<file path="src/rtl/ttt_pkg.sv">
// Shared types and parameter defaults for the tick-tock-tokens transmitter.
// Holds the FSM state encoding and the request record carried through the FIFO.
package ttt_pkg;

  localparam int DEF_FIFO_DEPTH  = 4;
  localparam int DEF_TICK_PERIOD = 16;
  localparam int DEF_GAP         = 1;

  typedef enum logic [1:0] {
    S_IDLE = 2'd0,
    S_SEND = 2'd1,
    S_GAP  = 2'd2
  } tx_state_e;

  typedef struct packed {
    logic [3:0] id;
    logic [3:0] count;
  } token_req_t;

endpackage

</file>
<file path="src/rtl/ttt_token_fifo.sv">
// Token-request FIFO: registered storage, wrap-bit pointers, full/empty flags.
// Latency: pushed entry visible on pop_dat the cycle after the push edge.
// Backpressure: push ignored while full, pop ignored while empty.
module ttt_token_fifo
  import ttt_pkg::*;
#(
  parameter int DEPTH = DEF_FIFO_DEPTH
) (
  input  logic       clk,
  input  logic       rst_n,
  input  logic       push,
  input  token_req_t push_dat,
  input  logic       pop,
  output token_req_t pop_dat,
  output logic       full,
  output logic       empty
);

  localparam int AW = $clog2(DEPTH);

  token_req_t     mem [DEPTH];
  logic [AW:0]    wr_ptr;
  logic [AW:0]    rd_ptr;
  logic           do_push;
  logic           do_pop;

  // Extra pointer bit distinguishes full from empty when the indices match.
  assign full    = (wr_ptr[AW] != rd_ptr[AW]) && (wr_ptr[AW-1:0] == rd_ptr[AW-1:0]);
  assign empty   = (wr_ptr == rd_ptr);
  assign do_push = push && !full;
  assign do_pop  = pop && !empty;
  assign pop_dat = mem[rd_ptr[AW-1:0]];

  always_ff @(posedge clk or negedge rst_n) begin
    if (!rst_n) begin
      wr_ptr <= '0;
      rd_ptr <= '0;
    end else begin
      if (do_push) wr_ptr <= wr_ptr + (AW+1)'(1);
      if (do_pop)  rd_ptr <= rd_ptr + (AW+1)'(1);
    end
  end

  always_ff @(posedge clk) begin
    if (do_push) mem[wr_ptr[AW-1:0]] <= push_dat;
  end

endmodule

</file>
<file path="src/rtl/ttt_token_tx.sv">
// Token transmitter: queues (id, count) requests and emits spaced one-cycle strobes plus a periodic tick.
// Latency: push at edge N, pop at N+1, first strobe registered at N+2.
// Backpressure: in_ready = FIFO not full; ena low freezes tick, FSM and pops but not acceptance.
module ttt_token_tx
  import ttt_pkg::*;
#(
  parameter int FIFO_DEPTH  = DEF_FIFO_DEPTH,
  parameter int TICK_PERIOD = DEF_TICK_PERIOD,
  parameter int GAP         = DEF_GAP
) (
  input  logic       clk,
  input  logic       rst_n,
  input  logic       ena,
  input  logic       in_valid,
  output logic       in_ready,
  input  logic [3:0] in_id,
  input  logic [3:0] in_count,
  output logic       tok_strobe,
  output logic [3:0] tok_id,
  output logic       tok_tick,
  output logic       busy,
  output logic [7:0] sent_cnt
);

  localparam logic [1:0] ST_IDLE = 2'(S_IDLE);
  localparam logic [1:0] ST_SEND = 2'(S_SEND);
  localparam logic [1:0] ST_GAP  = 2'(S_GAP);

  localparam int            TW        = $clog2(TICK_PERIOD);
  localparam logic [TW-1:0] TICK_LAST = TW'(TICK_PERIOD - 1);
  localparam int            GW        = (GAP > 1) ? $clog2(GAP) : 1;
  localparam logic [GW-1:0] GAP_LOAD  = GW'(GAP - 1);

  logic [1:0]    state;
  logic [TW-1:0] tick_cnt;
  logic [TW-1:0] tick_next;
  logic          tick_hit_next;
  logic [GW-1:0] gap_cnt;
  logic [3:0]    remaining;
  logic [3:0]    cur_id;
  logic          fire;

  logic          fifo_full;
  logic          fifo_empty;
  logic          fifo_push;
  logic          fifo_pop;
  token_req_t    push_req;
  token_req_t    head_req;

  // Zero-count requests complete the handshake but never enter the FIFO.
  assign in_ready   = !fifo_full;
  assign fifo_push  = in_valid && !fifo_full && (in_count != 4'h0);
  assign fifo_pop   = ena && (state == ST_IDLE) && !fifo_empty;
  assign push_req   = '{id: in_id, count: in_count};
  assign busy       = !fifo_empty || (state != ST_IDLE);

  ttt_token_fifo #(
    .DEPTH (FIFO_DEPTH)
  ) u_fifo (
    .clk      (clk),
    .rst_n    (rst_n),
    .push     (fifo_push),
    .push_dat (push_req),
    .pop      (fifo_pop),
    .pop_dat  (head_req),
    .full     (fifo_full),
    .empty    (fifo_empty)
  );

  always_comb begin
    tick_next = tick_cnt;
    if (ena) tick_next = (tick_cnt == TICK_LAST) ? '0 : tick_cnt + TW'(1);
  end

  // A strobe that would land in a tick cycle is held back one cycle.
  assign tick_hit_next = (tick_next == TICK_LAST);
  assign fire          = ena && (state == ST_SEND) && !tick_hit_next;

  always_ff @(posedge clk or negedge rst_n) begin
    if (!rst_n) begin
      tick_cnt   <= '0;
      tok_tick   <= 1'b0;
      tok_strobe <= 1'b0;
      tok_id     <= 4'h0;
      sent_cnt   <= 8'h00;
    end else begin
      tick_cnt   <= tick_next;
      tok_tick   <= tick_hit_next;
      tok_strobe <= fire;
      tok_id     <= fire ? cur_id : 4'h0;
      if (fire) sent_cnt <= sent_cnt + 8'd1;
    end
  end

  always_ff @(posedge clk or negedge rst_n) begin
    if (!rst_n) begin
      state     <= ST_IDLE;
      gap_cnt   <= '0;
      remaining <= 4'h0;
      cur_id    <= 4'h0;
    end else if (ena) begin
      case (state)
        ST_IDLE: begin
          if (!fifo_empty) begin
            cur_id    <= head_req.id;
            remaining <= head_req.count;
            state     <= ST_SEND;
          end
        end
        ST_SEND: begin
          if (fire) begin
            remaining <= remaining - 4'd1;
            gap_cnt   <= GAP_LOAD;
            state     <= ST_GAP;
          end
        end
        ST_GAP: begin
          if (gap_cnt == '0) state <= (remaining != 4'h0) ? ST_SEND : ST_IDLE;
          else               gap_cnt <= gap_cnt - GW'(1);
        end
        default: state <= ST_IDLE;
      endcase
    end
  end

endmodule

</file>
<file path="config.mk">
export PLATFORM = ihp-sg13g2
export DESIGN_NAME = ttt_token_tx
export DESIGN_NICKNAME = d
export VERILOG_FILES = /design/src/rtl/ttt_pkg.sv /design/src/rtl/ttt_token_fifo.sv /design/src/rtl/ttt_token_tx.sv
export SDC_FILE = /design/constraint.sdc
export NUM_CORES = 1
export LEC_CHECK = 0
export BUFFER_PORTS_ARGS = -buffer_cell sg13g2_buf_2
export CORE_UTILIZATION = 55
export CTS_CLUSTER_DIAMETER = 40
export DETAILED_ROUTE_END_ITERATION = 10
export PLACE_DENSITY = 0.77
export SLEW_MARGIN = 20
export SYNTH_ARGS = -nofsm -noshare
export SYNTH_HDL_FRONTEND = slang
export SYNTH_SLANG_ARGS = --single-unit
</file>
<file path="constraint.sdc">
create_clock -name clk -period 3.2 [get_ports clk]
set_clock_uncertainty 0.05 [all_clocks]
set_input_delay 0.32 -clock clk [delete_from_list [all_inputs] [get_ports clk]]
set_output_delay 0.32 -clock clk [all_outputs]
set_load 0.005 [all_outputs]
</file>
==> results of run 1 <==
==> how the worst min path moves through the flow <==
stage                                          to  slack, ns                     from  cells past startpoint
final                       tick_cnt[3]$_DFF_PN0_       0.14                    rst_n                      1
after global routing        tick_cnt[3]$_DFF_PN0_       0.12                    rst_n                      1
after CTS                   tick_cnt[3]$_DFF_PN0_       0.13                    rst_n                      1
after floorplan               tok_id[0]$_DFF_PN0_       0.20    cur_id[0]$_DFFE_PN0P_                      1
after global placement        tok_id[1]$_DFF_PN0_       0.22    cur_id[1]$_DFFE_PN0P_                      1
after detailed placement  sent_cnt[7]$_DFFE_PN0P_       0.22  sent_cnt[7]$_DFFE_PN0P_                      1
==> worst max-delay path, stage by stage (launching register included) <==
cell and delay [ns]:
dfrbpq_1 0.32, xnor2_1 0.21, nand3_1 0.19, nand3b_1 0.17, buf_2 0.10
==> layer usage <==
layer / GRT usage / up-vias / wire length (um)
Metal5: 0 / - / 0
Metal4: 0.000788 / 0 / 57
Metal3: 0.110 / 8 / 3610
Metal2: 0.158 / 820 / 4100
Metal1: - / 993 / -
==> flip-flops by register name, indices dropped and copies added (netlist names), 2 cells and up <==
name	cells
state	2
u_fifo.wr_ptr	3
tok_id	4
u_fifo.mem	32
remaining	4
tick_cnt	4
u_fifo.rd_ptr	3
sent_cnt	8
cur_id	4
==> logic make-up (layout without fill, tap and decap cells) <==
logic type	after synthesis	in the layout	synth area share
flip-flops	66	66	0.602
buffers and inverters	17	78	0.0233
XOR/XNOR	22	22	0.0594
AND/OR/NAND/NOR	60	60	0.116
other	1	32	0.00135
multiplexers	44	44	0.178
AO/OA/AOI/OAI	11	11	0.0202
==> per-stage QoR <==
step	cells	utilization
after floorplan	252	-
after global placement	282	0.629
after detailed placement	282	0.629
after CTS	313	0.679
after global routing	313	0.679
final	313	0.679
==> layout by cell type, fill, tap and decap left out, types with 6 or more instances in the layout <==
| master | count |
|---|---|
| mux2_1 | 36 |
| buf_2 | 27 |
| tiehi | 32 |
| and2_1 | 6 |
| xnor2_1 | 17 |
| nand3_1 | 15 |
| mux4_1 | 8 |
| buf_8 | 16 |
| dfrbpq_1 | 66 |
| inv_1 | 23 |
| nand2b_1 | 7 |
| buf_1 | 11 |
==> power by group through the flow <==
| stage | clock (mW) | sequential, mW | combinational (mW) |
|---|---|---|---|
| detailed placement | 0 | 1.84 | 0.790 |
| global placement | 0 | 1.83 | 0.766 |
| CTS | 0.641 | 1.83 | 0.797 |
| global route | 0.683 | 1.86 | 0.873 |
| finish | 0.630 | 1.83 | 0.791 |
| floorplan | 0 | 1.77 | 0.661 |
==> final cells by class <==
cell class              instances  area, um2  share of cell area
repair buffers                 38        325              0.0514
flip-flops and latches         66       3230               0.512
tie cells                      32        232              0.0368
inverters                       9       49.0             0.00776
clock buffers                  17        392              0.0621
multi-input cells             137       2010               0.318
clock inverters                14       76.2              0.0121
==> metrics.txt, run 1 <==
Clock Latency Late Sink=0.34 ns; clock sink count=66; post-cts resize count=0; most frequent cell after synthesis=dfrbpq_1; slew at the pin closest to its max-slew limit=0.598 ns; final instance area=6320 um2; final setup fails=0; leakage power total=228 nW; internal power=2.50 mW; Starting Density=0.578; YS warnings=1; detailed placer's ending HPWL=5.61 mm; WP data required=2.83 ns; CP startpoint=u_fifo.rd_ptr[0]$_DFFE_PN0P_; worst vdd ir=3940 uV; final critical-path required period=1.70 ns; Setup crit end=busy; Layout Nets=313; f_max=589 MHz; initial antenna violation count=0; Slew HR=0.761; htree depth=4; Final Hold Viols=0; Area growth, synth to finish=17.5%; CORE AREA=9300 um2; # port buffers=27; Rows=25; crit end category=output port; main area contributors after synthesis=dfrbpq_1 60%, mux2_1 12%, mux4_1 5.7%, xnor2_1 4.6%, nand3_1 2.5%; R2R Setup Slk=1.54 ns; Fillers=422; CTS tree=done; outcome=finished, violations left; Max Cap Viol=0; kind of start point of the critical path=register; CTS root buf=buf_4; worst hold path class=primary input to async pin; Tot Pwr=3.25 mW; via count of the routed design=1821; #FFs+latches synth=66; logic gate share of total power=0.244; io pins=28; grt total ovfl=0; Commonest cells post-synth=66 x dfrbpq_1, 36 x mux2_1, 17 x xnor2_1; Tap Count=0; class of the most critical setup path=register to output port; DR WL/cell=24.8 um; sequential fraction of design power=0.562; max-fanout violation count=1; failing checks=fanout limit; DRT iter0 DRCs=83; TritonRoute pass-1 iters=4; fin crit share=0.530; maximum net fanout on the critical path=6; sw power=0.743 mW; Yosys top cell by area=dfrbpq_1; Final Slew Violations=0; post-CTS setup buffers=0; sequential element share of the synthesized area=0.602; Hold Buf Count CTS=0; # DRC=0; via/cell ratio=5.82; pre-CTS WS=1.55 ns; Gate Count Post-Synth=221; die height=134 um; unrepaired setup endpoints after global routing=false; Clock Power Share=0.194; PwrDens=514 nW/um2; commonest register cell after synthesis=dfrbpq_1; clk slew on worst S/H paths=0.03 ns; gpl congestion=0.456; Antenna Violating Nets Remaining=0; CTS buffer count=17; syn_area_per_cell=24.3 um2; FF-to-FF End=u_fifo.mem[2][1]$_DFFE_PP_; R2R depth=4; final WL=7.76 mm; DP Area=5850 um2; hold slack=0.142 ns; Post-Syn Area=5370 um2; reg2reg start=u_fifo.rd_ptr[0]$_DFFE_PN0P_; first-pass GRT wire length=12.7 mm; vias in the first global route=1984; diode count=0; WP data arrival=1.33 ns; width of the die=134 um; die footprint=17900 um2; Fin Setup TNS=0 ns; clk buf depth=2; top-area cell type share of the netlist area=0.602; gr usage total=0.0660; post-route setup slack=1.50 ns; ratio of cells with drive above 1 in the final layout=0.150; Sw Share=0.229; Yosys cell types=28; largest net degree at the start of global routing=17
No activity file was read; power rests on OpenSTA's default activity.
==> run 2: changes to the inputs <==
Clock period 3.2 ns to 1.7 ns, I/O delays scaled along.
==> run 2 against run 1 <==
Net effect:
- the run still ends with fanout limit unresolved
- count of clock-buffer cells in the layout did not move
- register-to-register slack lost 1.3 ns
- largest cell class unchanged
- sequential power rose by 86%
- worst setup slack got worse by 1.2 ns
- critical path depth unchanged
- die area is the same
==> metrics.txt, run 2 (same netlist as run 1, synthesis figures left out) <==
Final Slew Violations=0 (unchanged); internal power=4.75 mW (was 2.50 mW); unrepaired setup endpoints after global routing=false (unchanged); failing checks=fanout limit (unchanged); DRT Metal2 WL=3.95 mm (was 4.10 mm); R2R depth=5 (was 4); max-fanout violation count=1 (unchanged); via/cell ratio=5.60 (was 5.82); Metal3 wire len=3.50 mm (was 3.61 mm); worst vdd ir=6180 uV (was 3940 uV); highest metal used=Metal4 (unchanged); final WL=7.55 mm (was 7.76 mm); hold path depth=2; CTS tree=done (unchanged); Area growth, synth to finish=21.5% (was 17.5%); Max Cap Viol=0 (unchanged); kind of start point of the critical path=register (unchanged); WP data required=1.48 ns (was 2.83 ns); CP startpoint=u_fifo.rd_ptr[1]$_DFFE_PN0P_ (was u_fifo.rd_ptr[0]$_DFFE_PN0P_); htree depth=4 (unchanged); Layout Nets=329 (was 313); Slew HR=0.874 (was 0.761); worst hold path class=primary input to register (was primary input to async pin); most common cell after layout, fill and taps aside=dfrbpq_1 (unchanged); # port buffers=27 (unchanged); Starting Density=0.578 (unchanged); Worst Hold Launch=in_count[3]; CTS root buf=buf_4 (unchanged); Tap Count=0 (unchanged); ratio of cells with drive above 1 in the final layout=0.146 (was 0.150); largest net degree at the start of global routing=17 (unchanged); clock sink count=66 (unchanged); grt total ovfl=0 (unchanged); PwrDens=937 nW/um2 (was 514 nW/um2); f_max=692 MHz; DR WL Metal4=102 um (was 57 um); Antenna Violating Nets Remaining=0 (unchanged); Rows=25 (unchanged); final critical-path required period=1.44 ns; post-CTS setup buffers=0 (unchanged); CORE AREA=9300 um2 (unchanged); # DRC=0 (unchanged); first-pass GRT wire length=12.4 mm (was 12.7 mm); logic gate share of total power=0.252 (was 0.244); Clock Latency Late Sink=0.33 ns (was 0.34 ns); class of the most critical setup path=register to output port (unchanged); most frequent cells in the layout=66 x dfrbpq_1, 36 x mux2_1, 32 x tiehi (unchanged); gr usage total=0.0647 (was 0.0660); via count of the routed design=1843 (was 1821); CTS buffer count=17 (unchanged); sw power=1.37 mW (was 0.743 mW); Clock Power Share=0.191 (was 0.194); TritonRoute pass-1 iters=4 (unchanged); clk slew on worst S/H paths=0.03 ns (about the same); reg2reg start=u_fifo.rd_ptr[1]$_DFFE_PN0P_ (was u_fifo.rd_ptr[0]$_DFFE_PN0P_); clk buf depth=2 (unchanged); io pins=28 (unchanged); number of flip-flops under the largest register name=32 (unchanged); vias in the first global route=1997 (was 1984); Final Hold Viols=0 (unchanged); Sw Share=0.224 (was 0.229); die footprint=17900 um2 (unchanged); gpl congestion=0.457 (was 0.456); width of the die=134 um (unchanged); leakage power total=217 nW (was 228 nW); outcome=finished, violations left (unchanged); slew at the pin closest to its max-slew limit=0.317 ns (was 0.598 ns); Fin Setup TNS=0 ns (unchanged); die height=134 um (unchanged); fin crit share=0.850; maximum net fanout on the critical path=6 (unchanged); initial antenna violation count=0 (unchanged); diode count=0 (unchanged); DRT iter0 DRCs=72 (was 83); detailed placer's ending HPWL=5.56 mm (was 5.61 mm); crit end category=output port (unchanged); final setup fails=0 (unchanged); sequential fraction of design power=0.557 (was 0.562); WP data arrival=1.22 ns (was 1.33 ns); Finished Core Util=0.702 (was 0.679); DR WL/cell=23.0 um (was 24.8 um)
run 2: per-layer routing:
layer	track usage	vias up
Metal2	0.154	799
Metal4	0	0
Metal5	0	-
Metal3	0.109	19
Metal1	-	1025
run 2: path summary, 6_finish.rpt:
path,slack (ns),to
worst max-delay path,0.26,busy
worst min-delay path,0.02,u_fifo.mem[2][3]$_DFFE_PP_
worst max register to register,0.29,u_fifo.mem[3][6]$_DFFE_PP_
worst min register to register,0.22,tok_id[2]$_DFF_PN0_
max in group asynchronous,0.92,u_fifo.wr_ptr[1]$_DFFE_PN0P_
min in group asynchronous,0.38,tok_tick$_DFF_PN0_
run 2: timing repair:
| action | CTS | global route |
|---|---|---|
| gates resized for setup | 0 | 0 |
| hold buffers | 6 | 3 |
| hold endpoints to repair | 12 | 9 |
run 2: power groups by stage:
| stage | Combinational, mW | Clock (mW) | Sequential [mW] |
|---|---|---|---|
| final | 1.54 | 1.17 | 3.41 |
| after global routing | 1.69 | 1.28 | 3.49 |
| after CTS | 1.55 | 1.20 | 3.42 |
| after detailed placement | 1.53 | 0 | 3.44 |
| after global placement | 1.50 | 0 | 3.42 |
| after floorplan | 1.24 | 0 | 3.32 |
run 2: cell type report:
class,instances,area (um2)
multi-input cells,137,2010
flip-flops and latches,66,3230
tie cells,32,232
fillers,413,2770
clock inverters,14,76.2
clock buffers,17,392
inverters,9,49.0
repair buffers,54,539
run 2: through the flow:
step | setup WS (ns) | hold slack [ns] | cell area [um2] | power, mW | cells
5_1_grt | 0.125 | 0.00135 | 6530 | 6.46 | 329
4_1_cts | 0.248 | 0.00143 | 6480 | 6.16 | 326
2_1_floorplan | 0.424 | 0.205 | 5600 | 4.57 | 252
6_report | 0.255 | 0.0241 | 6530 | 6.12 | 329
3_3_place_gp | 0.332 | 0.215 | 5910 | 4.93 | 289
3_5_place_dp | 0.313 | 0.217 | 5910 | 4.97 | 289
run 2: critical path: stages (launching register included):
cell      delay [ns]
dfrbpq_1        0.26
xnor2_1         0.19
nand3_1         0.19
nand3b_1        0.16
buf_2           0.10
==> run 3: changes to the inputs <==
Settings changed: ABC_AREA set to 1, CORE_UTILIZATION 55 to 53, PLACE_DENSITY 0.77 to 0.78.
Clock period 1.7 ns to 1.2 ns, I/O delays scaled along.
==> run 3 against run 2 <==
Net effect:
- the flow finishes with violations (fanout limit, setup timing)
- non-clock buffer count increased by 27
- via count up 42%
- worst hold slack improved by 0.13 ns
- largest cell class unchanged
==> metrics.txt, run 3 <==
internal power=6.52 mW (was 4.75 mW); syn_area_per_cell=16.2 um2 (was 24.3 um2); YS warnings=1 (unchanged); post-route setup slack=-0.0595 ns (was 0.255 ns); final instance area=7210 um2 (was 6530 um2); register area=3240 um2 (was 3230 um2); maximum net fanout on the critical path=8 (was 6); CTS tree=done (unchanged); final WL=9.80 mm (was 7.55 mm); Fin Setup TNS=-0.749 ns (was 0 ns); most frequent cell after synthesis=nand2_1 (was dfrbpq_1); via count of the routed design=2614 (was 1843); failing checks=fanout limit, setup timing (was fanout limit); Fillers=512 (was 413); class of the most critical setup path=register to register (was register to output port); most common cell after layout, fill and taps aside=nand2_1 (was dfrbpq_1); worst hold path class=primary input to register (unchanged); DP Area=6250 um2 (was 5910 um2); die footprint=19300 um2 (was 17900 um2); clk slew on worst S/H paths=0.03 ns (about the same); Cell Count Post-Placement=428 (was 289); initial antenna violation count=0 (unchanged); gr usage total=0.0708 (was 0.0647); Slew HR=0.915 (was 0.874); Metal3 wire len=4.18 mm (was 3.50 mm); width of the die=139 um (was 134 um); die height=139 um (was 134 um); DR WL Metal4=389 um (was 102 um); Sw Share=0.274 (was 0.224); unrepaired setup endpoints after global routing=true (was false); DRT iter0 DRCs=216 (was 72); area occupied by multi-input gates=2240 um2 (was 2010 um2); top-area cell type share of the netlist area=0.563 (was 0.602); kind of start point of the critical path=register (unchanged); Yosys top cell by area=dfrbpq_1 (unchanged); Tap Count=0 (unchanged); sequential fraction of design power=0.523 (was 0.557); worst vdd ir=11200 uV (was 6180 uV); via/cell ratio=5.39 (was 5.60); CTS buffer count=17 (unchanged); largest net degree at the start of global routing=17 (unchanged); main area contributors after synthesis=dfrbpq_1 56%, nand2_1 11%, nand3_1 6.0%, nor2_1 4.8%, o21ai_1 4.0% (was dfrbpq_1 60%, mux2_1 12%, mux4_1 5.7%, xnor2_1 4.6%, nand3_1 2.5%); number of flip-flops under the largest register name=32 (unchanged); vias in the first global route=2638 (was 1997); CORE AREA=10600 um2 (was 9300 um2); #FFs+latches synth=66 (unchanged); Starting Density=0.543 (was 0.578); Max Cap Viol=0 (unchanged); Layout Nets=485 (was 329); hold slack=0.157 ns (was 0.0241 ns); grt total ovfl=0 (unchanged); Commonest cells post-synth=85 x nand2_1, 66 x dfrbpq_1, 38 x nand3_1, 38 x nor2_1, 26 x inv_1 (was 66 x dfrbpq_1, 36 x mux2_1, 17 x xnor2_1); ratio of cells with drive above 1 in the final layout=0.204 (was 0.146); Final Non-Filler Cells=485 (was 329); outcome=finished, violations left (unchanged); slew at the pin closest to its max-slew limit=0.213 ns (was 0.317 ns); Rows=27 (was 25); # DRC=0 (unchanged); CTS root buf=buf_4 (unchanged); final setup fails=24 (was 0); Area growth, synth to finish=25.5% (was 21.5%); Final Hold Viols=0 (unchanged); detailed placer's ending HPWL=6.93 mm (was 5.56 mm); io pins=28 (unchanged); WP data arrival=1.42 ns (was 1.22 ns); clock sink count=66 (unchanged); diode count=0 (unchanged); DR WL/cell=20.2 um (was 23.0 um); Clock Power Share=0.187 (was 0.191); f_max=794 MHz; Post-Syn Area=5740 um2 (was 5370 um2); Clock Latency Late Sink=0.33 ns (about the same); R2R Setup Slk=-0.06 ns (was 0.29 ns); final critical-path required period=1.26 ns; Final Slew Violations=0 (unchanged); Tot Pwr=8.99 mW (was 6.12 mW); first-pass GRT wire length=15.4 mm (was 12.4 mm); fin crit share=1.05; max-fanout violation count=1 (unchanged); most frequent cells in the layout=63 x nand2_1, 61 x dfrbpq_1, 40 x inv_1 (was 66 x dfrbpq_1, 36 x mux2_1, 32 x tiehi); DRT Metal2 WL=5.22 mm (was 3.95 mm); leakage power total=258 nW (was 217 nW); sequential element share of the synthesized area=0.563 (was 0.602); # port buffers=27 (unchanged); Antenna Violating Nets Remaining=0 (unchanged); logic gate share of total power=0.291 (was 0.252); Gate Count Post-Synth=355 (was 221); commonest register cell after synthesis=dfrbpq_1 (unchanged); TritonRoute pass-1 iters=4 (unchanged); WP data required=1.36 ns (was 1.48 ns); htree depth=4 (unchanged); Yosys cell types=24 (was 28); sw power=2.47 mW (was 1.37 mW); gpl congestion=0.465 (was 0.457); clk buf depth=2 (unchanged); PwrDens=1250 nW/um2 (was 937 nW/um2); crit end category=register (was output port)
## run 3: worst paths after layout
check | start | to | cells past startpoint
worst max-delay path | u_fifo.rd_ptr[0]$_DFFE_PN0P_ | u_fifo.mem[0][5]$_DFFE_PP_ | 9
worst min-delay path | in_valid | u_fifo.wr_ptr[0]$_DFFE_PN0P_ | 6
worst max register to register | u_fifo.rd_ptr[0]$_DFFE_PN0P_ | u_fifo.mem[0][5]$_DFFE_PP_ | 9
worst min register to register | cur_id[2]$_DFFE_PN0P_ | tok_id[2]$_DFF_PN0_ | 1
max in group asynchronous | rst_n | tok_id[3]$_DFF_PN0_ | 3
min in group asynchronous | rst_n | sent_cnt[3]$_DFFE_PN0P_ | 2
## run 3: power groups by stage
stage | logic, mW | registers, mW | clock network, mW
after detailed placement | 2.18 | 4.70 | 0
after global placement | 2.09 | 4.68 | 0
after CTS | 2.27 | 4.68 | 1.71
after global routing | 2.95 | 4.78 | 1.82
final | 2.61 | 4.70 | 1.68
after floorplan | 1.69 | 4.58 | 0
## run 3: routing by layer
metal   share of wire  GRT usage  up-vias
Metal1              -          -     1417
Metal2           0.53      0.182     1127
Metal3           0.43      0.110       68
Metal4          0.040          0        2
Metal5         0.0010          0        -
## run 3: cells by family (layout without fill, tap and decap cells)
| group | Yosys count | after routing | share of synthesized area |
|---|---|---|---|
| compound gates | 35 | 35 | 0.0591 |
| simple gates | 193 | 193 | 0.270 |
| flops | 66 | 66 | 0.563 |
| buf+inv | 42 | 141 | 0.0613 |
| other cells | 1 | 32 | 0.00126 |
| xor+xnor | 18 | 18 | 0.0455 |
## run 3: critical path, cell delays in order (launching register included)
cell,delay (ns)
dfrbpq_2,0.20
xnor2_1,0.13
nand3_1,0.11
buf_1,0.10
nand2_2,0.10
buf_2,0.11
nor2_2,0.10
buf_8,0.11
nand3_1,0.09
nand2_2,0.04
## run 3: stage by stage
step / utilization / setup WS (ns)
after CTS: 0.655 / -0.0305
after global routing: 0.681 / -0.140
after floorplan: - / 0.125
after global placement: 0.591 / 0.0358
after detailed placement: 0.591 / 0.00155
final: 0.681 / -0.0595
## run 3: final cells by class
class	count	area share
Tie cell	32	0.0322
Clock inverter	14	0.0106
Clock buffer	17	0.0544
Sequential cell	66	0.450
Timing Repair Buffer	81	0.119
Multi-Input combinational cell	246	0.311
Inverter	29	0.0232
## run 3: timing repair
action | CTS | global route
setup endpoints to repair | 3 | 47
hold buffers | 10 | 0
pin swaps | 2 | 6
gates cloned | 0 | 0
setup buffers | 4 | 13
resized for setup | 5 | 41
hold endpoints to repair | 38 | 0
